[src/rtl/sipo_deser_if.sv]
// sipo_deser_if: serial-in and parallel-out handshake bundle for sipo_deser.
//   master: drives shift_en, serial_in, frame_start, out_ready, overrun_clr;
//           observes parallel_out, out_valid, overrun, bit_cnt
//   slave : the deserializer side (directions reversed)
interface sipo_deser_if #(parameter int WIDTH = 4);
    localparam int CW = $clog2(WIDTH);
    logic             shift_en;
    logic             serial_in;
    logic             frame_start;
    logic             out_ready;
    logic             overrun_clr;
    logic [WIDTH-1:0] parallel_out;
    logic             out_valid;
    logic             overrun;
    logic [CW-1:0]    bit_cnt;
    modport master (
        output shift_en, serial_in, frame_start, out_ready, overrun_clr,
        input  parallel_out, out_valid, overrun, bit_cnt
    );
    modport slave (
        input  shift_en, serial_in, frame_start, out_ready, overrun_clr,
        output parallel_out, out_valid, overrun, bit_cnt
    );
endinterface

[src/rtl/sipo_deser.sv]
// sipo_deser: serial-in/parallel-out deserializer with valid/ready holding register.
//   clk  : rising-edge clock
//   rst  : asynchronous active-high reset
//   bus  : sipo_deser_if.slave (serial input, frame realign, parallel output
//          handshake, sticky overrun flag with clear, partial-word bit count)
module sipo_deser #(
    parameter int WIDTH     = 4,
    parameter bit MSB_FIRST = 1
) (
    input logic         clk,
    input logic         rst,
    sipo_deser_if.slave bus
);
    localparam int CW = $clog2(WIDTH);
    logic [WIDTH-1:0] shreg, base, shifted, hold;
    logic [CW-1:0]    cnt, cnt_base, cnt_nx;
    logic             valid, ovr, complete, load, drop;
    // frame_start realigns before the sample, so a same-edge bit becomes bit 0
    always_comb begin
        base     = bus.frame_start ? '0 : shreg;
        cnt_base = bus.frame_start ? '0 : cnt;
        shifted  = MSB_FIRST ? {base[WIDTH-2:0], bus.serial_in}
                             : {bus.serial_in, base[WIDTH-1:1]};
        complete = bus.shift_en && (cnt_base == CW'(WIDTH-1));
        cnt_nx   = !bus.shift_en ? cnt_base : complete ? '0 : cnt_base + 1'b1;
        load     = complete && (!valid || bus.out_ready);
        drop     = complete && valid && !bus.out_ready;
    end
    always_ff @(posedge clk or posedge rst) begin
        if (rst) begin
            shreg <= '0;
            cnt   <= '0;
            hold  <= '0;
            valid <= 1'b0;
            ovr   <= 1'b0;
        end else begin
            shreg <= bus.shift_en ? shifted : base;
            cnt   <= cnt_nx;
            hold  <= load ? shifted : hold;
            valid <= load || (valid && !bus.out_ready);
            ovr   <= drop || (ovr && !bus.overrun_clr);
        end
    end
    assign bus.parallel_out = hold;
    assign bus.out_valid    = valid;
    assign bus.overrun      = ovr;
    assign bus.bit_cnt      = cnt;
endmodule

[src/flat_wrapper.sv]
// flat-port wrapper written by rule: the top's interface ports become plain ports
module sipo_deser_flat 
#(
    parameter int WIDTH     = 4,
    parameter bit MSB_FIRST = 1
)
  (clk, rst, bus_shift_en, bus_serial_in, bus_frame_start, bus_out_ready, bus_overrun_clr, bus_parallel_out, bus_out_valid, bus_overrun, bus_bit_cnt);
  sipo_deser_if #(.WIDTH(WIDTH)) bus_i ();
  input logic clk;
  input logic rst;
  input wire logic [$bits(bus_i.shift_en)-1:0] bus_shift_en;
  input wire logic [$bits(bus_i.serial_in)-1:0] bus_serial_in;
  input wire logic [$bits(bus_i.frame_start)-1:0] bus_frame_start;
  input wire logic [$bits(bus_i.out_ready)-1:0] bus_out_ready;
  input wire logic [$bits(bus_i.overrun_clr)-1:0] bus_overrun_clr;
  output wire logic [$bits(bus_i.parallel_out)-1:0] bus_parallel_out;
  output wire logic [$bits(bus_i.out_valid)-1:0] bus_out_valid;
  output wire logic [$bits(bus_i.overrun)-1:0] bus_overrun;
  output wire logic [$bits(bus_i.bit_cnt)-1:0] bus_bit_cnt;
  assign bus_i.shift_en = bus_shift_en;
  assign bus_i.serial_in = bus_serial_in;
  assign bus_i.frame_start = bus_frame_start;
  assign bus_i.out_ready = bus_out_ready;
  assign bus_i.overrun_clr = bus_overrun_clr;
  assign bus_parallel_out = bus_i.parallel_out;
  assign bus_out_valid = bus_i.out_valid;
  assign bus_overrun = bus_i.overrun;
  assign bus_bit_cnt = bus_i.bit_cnt;
  sipo_deser #(.WIDTH(WIDTH), .MSB_FIRST(MSB_FIRST)) u_core (.clk(clk), .rst(rst), .bus(bus_i));
endmodule
[config.mk]
export PLATFORM = asap7
export DESIGN_NAME = sipo_deser_flat
export DESIGN_NICKNAME = d
export VERILOG_FILES = /design/src/rtl/sipo_deser_if.sv /design/src/rtl/sipo_deser.sv /design/src/flat_wrapper.sv
export SDC_FILE = /design/constraint.sdc
export NUM_CORES = 1
export LEC_CHECK = 0
export ABC_AREA = 1
export BUFFER_PORTS_ARGS = -buffer_cell BUFx2_ASAP7_75t_R
export CAP_MARGIN = 20
export CELL_PAD_IN_SITES_DETAIL_PLACEMENT = 2
export CELL_PAD_IN_SITES_GLOBAL_PLACEMENT = 2
export CORE_ASPECT_RATIO = 0.75
export CORE_MARGIN = 1.5
export CORE_UTILIZATION = 32
export CORNER = TC
export DETAILED_ROUTE_END_ITERATION = 8
export PLACE_DENSITY_LB_ADDON = 0.25
export SKIP_LAST_GASP = 1
export SLEW_MARGIN = 40
export SYNTH_ARGS = -nofsm -noshare
export SYNTH_HDL_FRONTEND = slang
export SYNTH_SLANG_ARGS = --single-unit
[constraint.sdc]
# times in ps, capacitances in fF
create_clock -name clk -period 167 [get_ports clk]
set_input_delay 25.05 -clock clk [delete_from_list [all_inputs] [get_ports clk]]
set_output_delay 25.05 -clock clk [all_outputs]
set_load 5 [all_outputs]
======== After elaboration in Yosys (flattened, before gate mapping) ========
Cells that the tools add are included.
word-level totals
  bits in registers ....................... 11
  input bits .............................. 7
  output and inout port bits .............. 8
  word-level logic and storage cells ...... 24
cells by class
  $add $sub $neg .......................... 1
  equal/unequal tests ..................... 1
  mux-type cells .......................... 5
  reductions and logical operators ........ 12
operator list
  cell                 number
  $logic_and 1x1->1    6
  $mux 2               3
  $mux 3               2
  $logic_not 1->1      3
  $logic_or 1x1->1     3
  $add 2x1->2 const B  1
  $eq 2x2->1 const B   1

======== Logic depth before layout (Yosys ltp) ========
Gate-level depths: netlist of run 1.
  depth after elaboration ................. 6
  gate-level depth with buffers ........... 5
  gate-level depth less buffers ........... 4

======== Worst setup path before layout of run 1 ========
Ideal clock, no wire load.
  kind .................................... flip-flop to flip-flop
  start point ............................. register u_core.cnt[0] (netlist: u_core.bus.bit_cnt[0])
  end point ............................... register u_core.hold[1] (netlist: u_core.bus.parallel_out[1])
  library setup time ...................... 25.6 ps
  data arrival time ....................... 155.4 ps
  data required time ...................... 141.4 ps
  setup slack ............................. -14.1 ps
  stages on the path, launching flop included .. 5
  buffers on the path ..................... 0
  period minus slack after synthesis ...... 181.1 ps
  path through ............................ DFFASRHQNx1 > NOR2x2 > NAND3x2 > OAI21x1 > OAI21x1
on the way
  word-level cells in the longest chain between the ends .. 4
RTL lines
  element                 RTL line          RTL
  start, declared         sipo_deser.sv:16  logic [CW-1:0] cnt, cnt_base, cnt_nx;
  start signal, assigned  sipo_deser.sv:38  cnt <= cnt_nx;
  $mux 2                  sipo_deser.sv:21  cnt_base = bus.frame_start ? '0 : cnt;
  $eq 2x2->1              sipo_deser.sv:24  complete = bus.shift_en && (cnt_base == CW'(WIDTH-1));
  $logic_and 1x1->1       sipo_deser.sv:24
  $logic_and 1x1->1       sipo_deser.sv:26  load = complete && (!valid || bus.out_ready);
  end signal, assigned    sipo_deser.sv:39  hold <= load ? shifted : hold;
  end, declared           sipo_deser.sv:15  logic [WIDTH-1:0] shreg, base, shifted, hold;
No other way between the ends.
A chain may end at the register's enable or synchronous reset.

======== Worst setup path in the final report of run 1 ========
  start point ............................. register u_core.cnt[0] (netlist: u_core.bus.bit_cnt[0])
  end point ............................... output bus_bit_cnt[0]
RTL lines
  element        RTL line            RTL
  end, declared  flat_wrapper.sv:19  output wire logic [$bits(bus_i.bit_cnt)-1:0] bus_bit_cnt;
No word-level cell between the ends.

==> results of run 1 <==
[cells by family after synthesis]
group	share of synthesized area, %
AOI/OAI and AO/OA	16.64
buffers and inverters	10.76
other	0.5042
DFF	48.07
and+or+nand+nor	22.18
xor gates and xnor gates	1.849
[synthesized netlist by cell type (2+ instances only)]
| master | n | share of area (%) |
|---|---|---|
| DFFASRHQNx1 | 11 | 48 |
| INVx1 | 10 | 5.0 |
| OAI21x1 | 8 | 11 |
| NOR2x1 | 5 | 5.0 |
| AO21x1 | 3 | 3.0 |
| BUFx6f | 2 | 3.4 |
| INVx2 | 2 | 1.3 |
| NAND3x2 | 2 | 6.7 |
| NOR2x2 | 2 | 3.4 |
| OR2x4 | 2 | 2.7 |
[cell usage in the layout (no fill, tap or decap)]
cell / n
NAND2x1: 1
INVx1: 5
XOR2x2: 1
OR2x4: 2
OAI21x1: 8
TIEHIx1: 11
INVx2: 7
INVx4: 1
BUFx3: 19
NAND3x2: 2
OAI22x1: 1
AO21x1: 3
BUFx2: 11
NOR2x1: 5
NOR2x2: 2
NOR3x2: 1
BUFx6f: 6
DFFASRHQNx1: 11
BUFx4f: 1
OA21x2: 1
[final cells by class]
type | instances | area [um2] | share of cell area (%)
Clock buffer | 4 | 0.2916 | 2.195
Inverter | 13 | 0.7144 | 5.379
Multi-Input combinational cell | 27 | 3.528 | 26.56
Sequential cell | 11 | 4.170 | 31.39
Tap cell | 32 | 0.9331 | 7.025
Tie cell | 11 | 0.4811 | 3.622
Timing Repair Buffer | 33 | 3.164 | 23.82
[worst paths after layout]
| check | depth (start not counted) | from | endpoint |
|---|---|---|---|
| setup / recovery | 3 | u_core.bus.bit_cnt[0]$_DFF_PP0_ | bus_bit_cnt[0] |
| hold / removal | 2 | rst | u_core.bus.out_valid$_DFF_PP0_ |
| setup reg to reg | 5 | u_core.bus.bit_cnt[0]$_DFF_PP0_ | u_core.bus.parallel_out[0]$_DFFE_PP0P_ |
| hold reg to reg | 2 | u_core.bus.overrun$_DFF_PP0_ | u_core.bus.overrun$_DFF_PP0_ |
| max in group asynchronous | 2 | rst | u_core.shreg[0]$_DFF_PP0_ |
| min in group clk | 3 | bus_serial_in | u_core.bus.parallel_out[0]$_DFFE_PP0P_ |
[worst max-delay path, cell delays in order, from the launching register on]
cell and delay, ps:
DFFASRHQNx1 72, BUFx3 28, INVx2 8, BUFx6f 18
[registers in the layout, summed over array words and instances (netlist names)]
| register | count |
|---|---|
| u_core.bus.bit_cnt | 2 |
| u_core.bus.out_valid | 1 |
| u_core.bus.overrun | 1 |
| u_core.bus.parallel_out | 4 |
| u_core.shreg | 3 |
[through the flow]
step / TNS (ps) / instance area (um2) / setup WS, ps / power, mW / hold WS (ps)
after global routing: -194.5 / 13.28 / -32.55 / 0.2279 / 1.542
after global placement: -12.54 / 11.30 / -5.830 / 0.1372 / 38.29
after detailed placement: -18.84 / 11.30 / -7.549 / 0.1380 / 38.56
after floorplan: -63.14 / 9.113 / -14.07 / 0.1183 / 20.74
final: -131.6 / 13.28 / -26.43 / 0.2191 / 1.081
after CTS: -128.8 / 12.76 / -26.07 / 0.2108 / 2.154
[power by group]
group / leakage [nW] / switching, mW / internal [mW]
Sequential: 1.68 / 0.00529 / 0.0641
Combinational: 9.28 / 0.0492 / 0.0487
Clock: 0.273 / 0.0276 / 0.0243
Total: 11.2 / 0.0821 / 0.137
[layer usage]
| metal | global-route usage, % | part of all wire, % | routed length (um) | up-vias |
|---|---|---|---|---|
| M7 | 0 | 0 | 0 | - |
| M6 | 0 | 0 | 0 | 0 |
| M5 | 2.305 | 4.7 | 9 | 0 |
| M4 | 1.561 | 4.7 | 9 | 10 |
| M3 | 7.561 | 50 | 95 | 20 |
| M2 | 7.692 | 40 | 76 | 323 |
| M1 | - | - | - | 238 |
[repair_timing]
action                                  in CTS  in global routing
endpoints found under the setup margin      12                 15
cloned                                       0                  0
pin swaps                                    5                  2
gates resized for setup                     22                  3
setup buffers                                7                  5
hold endpoints to repair                     1                  0
hold buffers                                 1                  0
==> results_dict.tcl, run 1 <==
set metrics [dict create \
    grt_pass1_wl_um 311 \
    slew_headroom_pct 69.60 \
    pin_count 15 \
    fillCellCount 177 \
    netlist_area_um2 8.675 \
    drc_errors 0 \
    slew_violations 0 \
    synth.distinct_cells 17 \
    status "complete, but fails checks" \
    finalCriticalPeriod_ps 193.4 \
    portBuffers 14 \
    ys_async_sr_fraction_pct 100.0 \
    grt_max_degree 12 \
    instances_no_fill 131 \
    gp_congestion 0.4700 \
    antenna_cells 0 \
    synthCells 54 \
    fin_skew_ps 2.771 \
    cts_max_path_buffers 2 \
    drtPass1Iterations 2 \
    failed_checks "negative setup slack" \
    clkSinkCount 11 \
    h-tree-depth 1 \
    rows 16 \
    vias_per_cell 4.511 \
    cts.clk_slew.worst_paths_ps 23 \
    cts_buffers 3 \
    dieWidth_um 9.012 \
    first_global_vias 651 \
    grt-ovfl-total 0 \
    fin_ws_ps -26.43 \
    cp.arrival_ps 168 \
    first_iter_violations 5 \
    dieArea_um2 67.67 \
    dr_total_vias 591 \
    initial_core_util_pct 33.50 \
    synth-seq-cells 11 \
    power.density_nw_per_um2 16500 \
    root_buffer "BUFx2" \
    layout-drive-gt1-share_pct 54.55 \
    required_ps 142 \
    cp-end-kind "output pin" \
    cts_tree "built" \
    hp-class "in -> async" \
    worstPathMaxFanout 2 \
    placed_cells 114 \
    yosysWarnings 1 \
    track_usage_pct 3.893 \
    cap_violations 0 \
    crit_type "reg -> out" \
    reg2reg_slack_ps -19 \
    post_synth.cell_area_avg_um2 0.1606 \
    synth-main-ff-cell "DFFASRHQNx1" \
    vdd_drop_max_mv 2.634 \
    ant_nets 0 \
    nets 107 \
    worstSkewPairLatency_ps 41 \
    utilization_pct 51.30 \
    clock.fmax_ghz 5.170 \
    dp.final_hpwl_um 139.4 \
    rsz0062_at_grt "true" \
    setup_viol 8 \
    core-area_um2 25.89 \
    wl_per_cell_um 1.458 \
    worstMarginPinSlew_ps 97.30 \
    period_share_pct 115.8 \
    cp-start-kind "flip-flop" \
    wl_um 191 \
    leakage_nw 11.23 \
    synth-seq-area-share_pct 48.07 \
    die_y_um 7.509 \
    area_delta_synth_final_pct 53.11 \
    hold_violations 0 \
]
Note: power is estimated with default switching activity, not from simulation.
==> inputs of run 2 (changes only) <==
Settings changed: CORE_ASPECT_RATIO 0.75 to not set, CORE_UTILIZATION 32 to 35, GPL_ROUTABILITY_DRIVEN set to 0.
Clock period 167 ps to 190 ps, I/O delays scaled along.
==> run 2 against run 1 <==
  * The flow now finishes without violations
  * First-iteration DRC count down 40%
  * Final area decreased by 10%
  * Register-to-register slack improved by 30 ps
  * Highest routed layer unchanged
  * Via count is 11% lower
  * Clock-buffer cell count unchanged
  * Routed wire length down 14%
  * Clock power is 13% lower
  * Sequential power down 14%
  * Sequential cell count did not move
  * Combinational power fell by 35%
  * Die area fell by 5.9%
  * Worst setup slack improved by 29 ps
==> results_dict.tcl, run 2 (synthesis results as in run 1) <==
set metrics [dict create \
    die_y_um 7.978 \
    vias_per_cell 4.320 \
    dr_total_vias 527 \
    instances_no_fill 122 \
    power_frac_comb_pct 38.0 \
    drc_errors 0 \
    worstPathMaxFanout 2 \
    power_frac_seq_pct 35.2 \
    fin_skew_ps 3.341 \
    cts_max_path_buffers 2 \
    reg2reg_slack_ps 12 \
    utilization_pct 52.75 \
    slew_headroom_pct 70.55 \
    leakage_nw 8.107 \
    cp-end-kind "output pin" \
    nets 96 \
    antenna_cells 0 \
    grt_pass1_wl_um 265 \
    track_usage_pct 3.554 \
    drtPass1Iterations 2 \
    placed_cells 112 \
    initial_core_util_pct 38.46 \
    cts_buffers 3 \
    dieArea_um2 63.65 \
    layout-drive-gt1-share_pct 44.32 \
    area_delta_synth_final_pct 37.14 \
    cap_violations 0 \
    worstMarginPinSlew_ps 94.23 \
    h-tree-depth 1 \
    root_buffer "BUFx2" \
    finalCriticalPeriod_ps 187.4 \
    wl_um 164 \
    cp-start-kind "flip-flop" \
    slew_violations 0 \
    clock.fmax_ghz 5.335 \
    vdd_drop_max_mv 3.567 \
    rows 17 \
    m4WireLength_um 12 \
    m2_length_um 68 \
    pin_count 15 \
    layout_common_cells "18 x BUFx2, 11 x DFFASRHQNx1, 11 x TIEHIx1" \
    cts.clk_slew.worst_paths_ps 23 \
    power.density_nw_per_um2 14160 \
    status "finished clean" \
    first_global_vias 577 \
    hold_violations 0 \
    power_frac_clock_pct 26.7 \
    intPower_uw 102.3 \
    wl_m3_um 78 \
    crit_type "reg -> out" \
    portBuffers 14 \
    period_share_pct 98.65 \
    required_ps 162 \
    grt_max_degree 12 \
    cts_tree "built" \
    setup_viol 0 \
    dp.final_hpwl_um 133.9 \
    largest_register_ffs 4 \
    fillCellCount 158 \
    switching_share_pct 39.26 \
    first_iter_violations 3 \
    core-area_um2 22.56 \
    multiInputGateArea_um2 3.528 \
    grt-ovfl-total 0 \
    final_common_cell "BUFx2" \
    clkSinkCount 11 \
    rsz0062_at_grt "true" \
    ant_nets 0 \
    p_switching_uw 66.14 \
    wl_per_cell_um 1.344 \
    cp.arrival_ps 159 \
    seqCellArea_um2 4.170 \
    hp-class "in -> async" \
    worstSkewPairLatency_ps 41 \
    dieWidth_um 7.978 \
]
-- run 2: area by class of cell --
| class | instances | share of cell area (%) |
|---|---|---|
| inverters | 13 | 5.515 |
| multi-input cells | 27 | 29.66 |
| tie cells | 11 | 4.044 |
| repair buffers | 22 | 14.95 |
| clock buffers | 4 | 2.451 |
| flip-flops and latches | 11 | 35.05 |
| well taps | 34 | 8.333 |
-- run 2: per-layer routing --
layer / GRT usage (%) / share of wire [%] / up-vias
M1: - / - / 216
M2: 7.567 / 41 / 282
M4: 1.490 / 7.3 / 9
M3: 6.796 / 48 / 20
M5: 1.583 / 3.0 / 0
M6: 0 / 0 / 0
M7: 0 / 0 / -
-- run 2: critical path, stage by stage (launching register included) --
cell         delay (ps)
DFFASRHQNx1          65
BUFx3                26
INVx2                 9
BUFx6f               18
-- run 2: stage by stage --
stage,power [mW],TNS [ps],hold slack [ps],setup WS (ps),cell area [um2]
finish,0.1685,0,4.167,2.567,11.90
global route,0.1754,-5.146,5.374,-5.146,11.90
CTS,0.1669,-6.779,5.459,-6.779,11.65
detailed placement,0.1180,0,41.51,13.85,11.01
global placement,0.1165,0,41.22,19.92,11.01
floorplan,0.1040,0,24.19,8.927,9.113
-- run 2: path summary, 6_finish.rpt --
path,from,cells past startpoint,end
setup reg to reg,u_core.bus.bit_cnt[0]$_DFF_PP0_,5,u_core.bus.parallel_out[2]$_DFFE_PP0P_
hold / removal,rst,2,u_core.bus.bit_cnt[1]$_DFF_PP0_
min in group clk,bus_serial_in,3,u_core.bus.parallel_out[0]$_DFFE_PP0P_
max in group asynchronous,rst,2,u_core.shreg[1]$_DFF_PP0_
setup / recovery,u_core.bus.bit_cnt[0]$_DFF_PP0_,3,bus_bit_cnt[0]
hold reg to reg,u_core.bus.overrun$_DFF_PP0_,1,u_core.bus.overrun$_DFF_PP0_
-- run 2: repair_timing --
item | in CTS | in global routing
endpoints found under the hold margin | 1 | 0
endpoints found under the setup margin | 2 | 2
hold buffers | 1 | 0
setup buffers | 3 | 2
resized for setup | 1 | 3
-- run 2: power groups by stage --
stage	clock (mW)	sequential [mW]	combinational [mW]
6_report	0.0450	0.0594	0.0641
4_1_cts	0.0458	0.0595	0.0615
5_1_grt	0.0481	0.0597	0.0676
3_5_place_dp	0	0.0616	0.0563
2_1_floorplan	0	0.0622	0.0418
3_3_place_gp	0	0.0613	0.0552
==> inputs of run 3 (changes only) <==
Settings changed: CORE_UTILIZATION 35 to 36.
Clock period 190 ps to 230 ps, I/O delays scaled along.
==> run 3 against run 2 <==
  * Sequential cell count is the same
  * Total power shrank 23%
  * Critical path depth shrank 1
  * Register-to-register slack gained 32 ps
  * Cell count shrank 5.7%
  * Global-route usage shrank 0.084 points
  * Utilization shrank 2.6 points
  * Via count grew 0.95%
  * Clock power shrank 20%
  * Non-clock buffer count shrank 7
  * Largest cell class unchanged
==> results_dict.tcl, run 3 (synthesis results as in run 1) <==
set metrics [dict create \
    wl_per_cell_um 1.296 \
    rows 17 \
    status "finished clean" \
    p_switching_uw 51.82 \
    final_common_cell "BUFx2" \
    first_global_vias 584 \
    dieArea_um2 62.54 \
    worstPathMaxFanout 3 \
    nets 89 \
    cts_max_path_buffers 2 \
    slew_headroom_pct 70.79 \
    pin_count 15 \
    setup_tns_ps 0 \
    finalCriticalPeriod_ps 207.7 \
    placed_cells 110 \
    power.density_nw_per_um2 11630 \
    period_share_pct 90.31 \
    power_frac_seq_pct 38.9 \
    portBuffers 14 \
    cts_buffers 3 \
    drc_errors 0 \
    drtPass1Iterations 2 \
    vias_per_cell 4.626 \
    required_ps 196 \
    grt_max_degree 12 \
    cap_violations 0 \
    clkSinkCount 11 \
    power_frac_clock_pct 27.8 \
    track_usage_pct 3.470 \
    core-area_um2 22.31 \
    worstMarginPinSlew_ps 93.46 \
    setup_viol 0 \
    rsz0062_at_grt "false" \
    layout_common_cells "19 x BUFx2, 11 x DFFASRHQNx1, 11 x TIEHIx1" \
    antenna_cells 0 \
    grt_pass1_wl_um 256 \
    cp-end-kind "output pin" \
    wl_um 149 \
    layout-drive-gt1-share_pct 38.27 \
    area_delta_synth_final_pct 29.08 \
    hold_violations 0 \
    grt-ovfl-total 0 \
    die_y_um 7.908 \
    cp-start-kind "flip-flop" \
    hp-class "in -> async" \
    cp.arrival_ps 173 \
    utilization_pct 50.20 \
    largest_register_ffs 4 \
    fin_skew_ps 2.292 \
    dp.final_hpwl_um 124.9 \
    first_iter_violations 18 \
    cts_tree "built" \
    leakage_nw 6.991 \
    cts.clk_slew.worst_paths_ps 21 \
    switching_share_pct 39.80 \
    ant_nets 0 \
    worstSkewPairLatency_ps 40 \
    slew_violations 0 \
    cts_setup_buffers 0 \
    reg2reg_slack_ps 43 \
    dr_total_vias 532 \
    crit_type "reg -> out" \
    clock.fmax_ghz 4.814 \
    intPower_uw 78.38 \
    fin_ws_ps 22.29 \
    power_frac_comb_pct 33.3 \
    pre_cts_ws_ps 38.87 \
    dieWidth_um 7.908 \
    initial_core_util_pct 38.89 \
    vdd_drop_max_mv 3.423 \
    h-tree-depth 1 \
    root_buffer "BUFx2" \
    instances_no_fill 115 \
]
## run 3: changes by cell type in the layout (fill, tap and decap cells not counted)
cell and change:
INVx1 +1, BUFx3 -7, BUFx2 +1, BUFx6f -1, INVx2 -1
## run 3: metrics by stage
stage / hold slack (ps) / instance area, um2 / power, mW
final: 12.42 / 11.20 / 0.1302
after detailed placement: 47.43 / 10.83 / 0.09554
after CTS: 0.4357 / 11.12 / 0.1315
after floorplan: 30.19 / 9.113 / 0.08592
after global placement: 47.33 / 10.83 / 0.09477
after global routing: 11.36 / 11.20 / 0.1362
## run 3: layout make-up
type | instances | area (um2)
timing repair buffer | 15 | 1.094
tap | 34 | 0.9914
inverter | 13 | 0.6415
sequential | 11 | 4.170
clock buffer | 4 | 0.2916
fill | 156 | 11.11
tie | 11 | 0.4811
multi-input combinational | 27 | 3.528
## run 3: final timing paths
| kind | depth (start not counted) | from | to |
|---|---|---|---|
| hold / removal | 2 | rst | u_core.shreg[0]$_DFF_PP0_ |
| hold reg to reg | 1 | u_core.bus.overrun$_DFF_PP0_ | u_core.bus.overrun$_DFF_PP0_ |
| min in group clk | 3 | bus_serial_in | u_core.bus.parallel_out[0]$_DFFE_PP0P_ |
| max in group asynchronous | 2 | rst | u_core.bus.parallel_out[2]$_DFFE_PP0P_ |
| setup / recovery | 2 | u_core.bus.bit_cnt[0]$_DFF_PP0_ | bus_bit_cnt[0] |
| setup reg to reg | 3 | u_core.bus.bit_cnt[0]$_DFF_PP0_ | u_core.bus.bit_cnt[1]$_DFF_PP0_ |
## run 3: timing repair
item,in CTS,in global routing
resized for setup,0,0
hold buffers,0,1
hold endpoints to repair,0,1
## run 3: metal layers
layer	up-vias	GRT usage, %	wire length (um)
M1	202	-	-
M2	288	6.817	49
M3	32	6.829	75
M4	10	1.775	15
M5	0	1.596	9
M6	0	0	0
M7	-	0	0
## run 3: critical path, cell delays in order (launching register included)
cell and delay, ps:
DFFASRHQNx1 84, INVx1 18, BUFx2 30
## run 3: power by group through the flow
stage,registers (mW),logic (mW),clock network (mW)
floorplan,0.0514,0.0345,0
global placement,0.0516,0.0431,0
detailed placement,0.0519,0.0437,0
CTS,0.0508,0.0438,0.0369
global route,0.0510,0.0461,0.0390
finish,0.0507,0.0433,0.0362
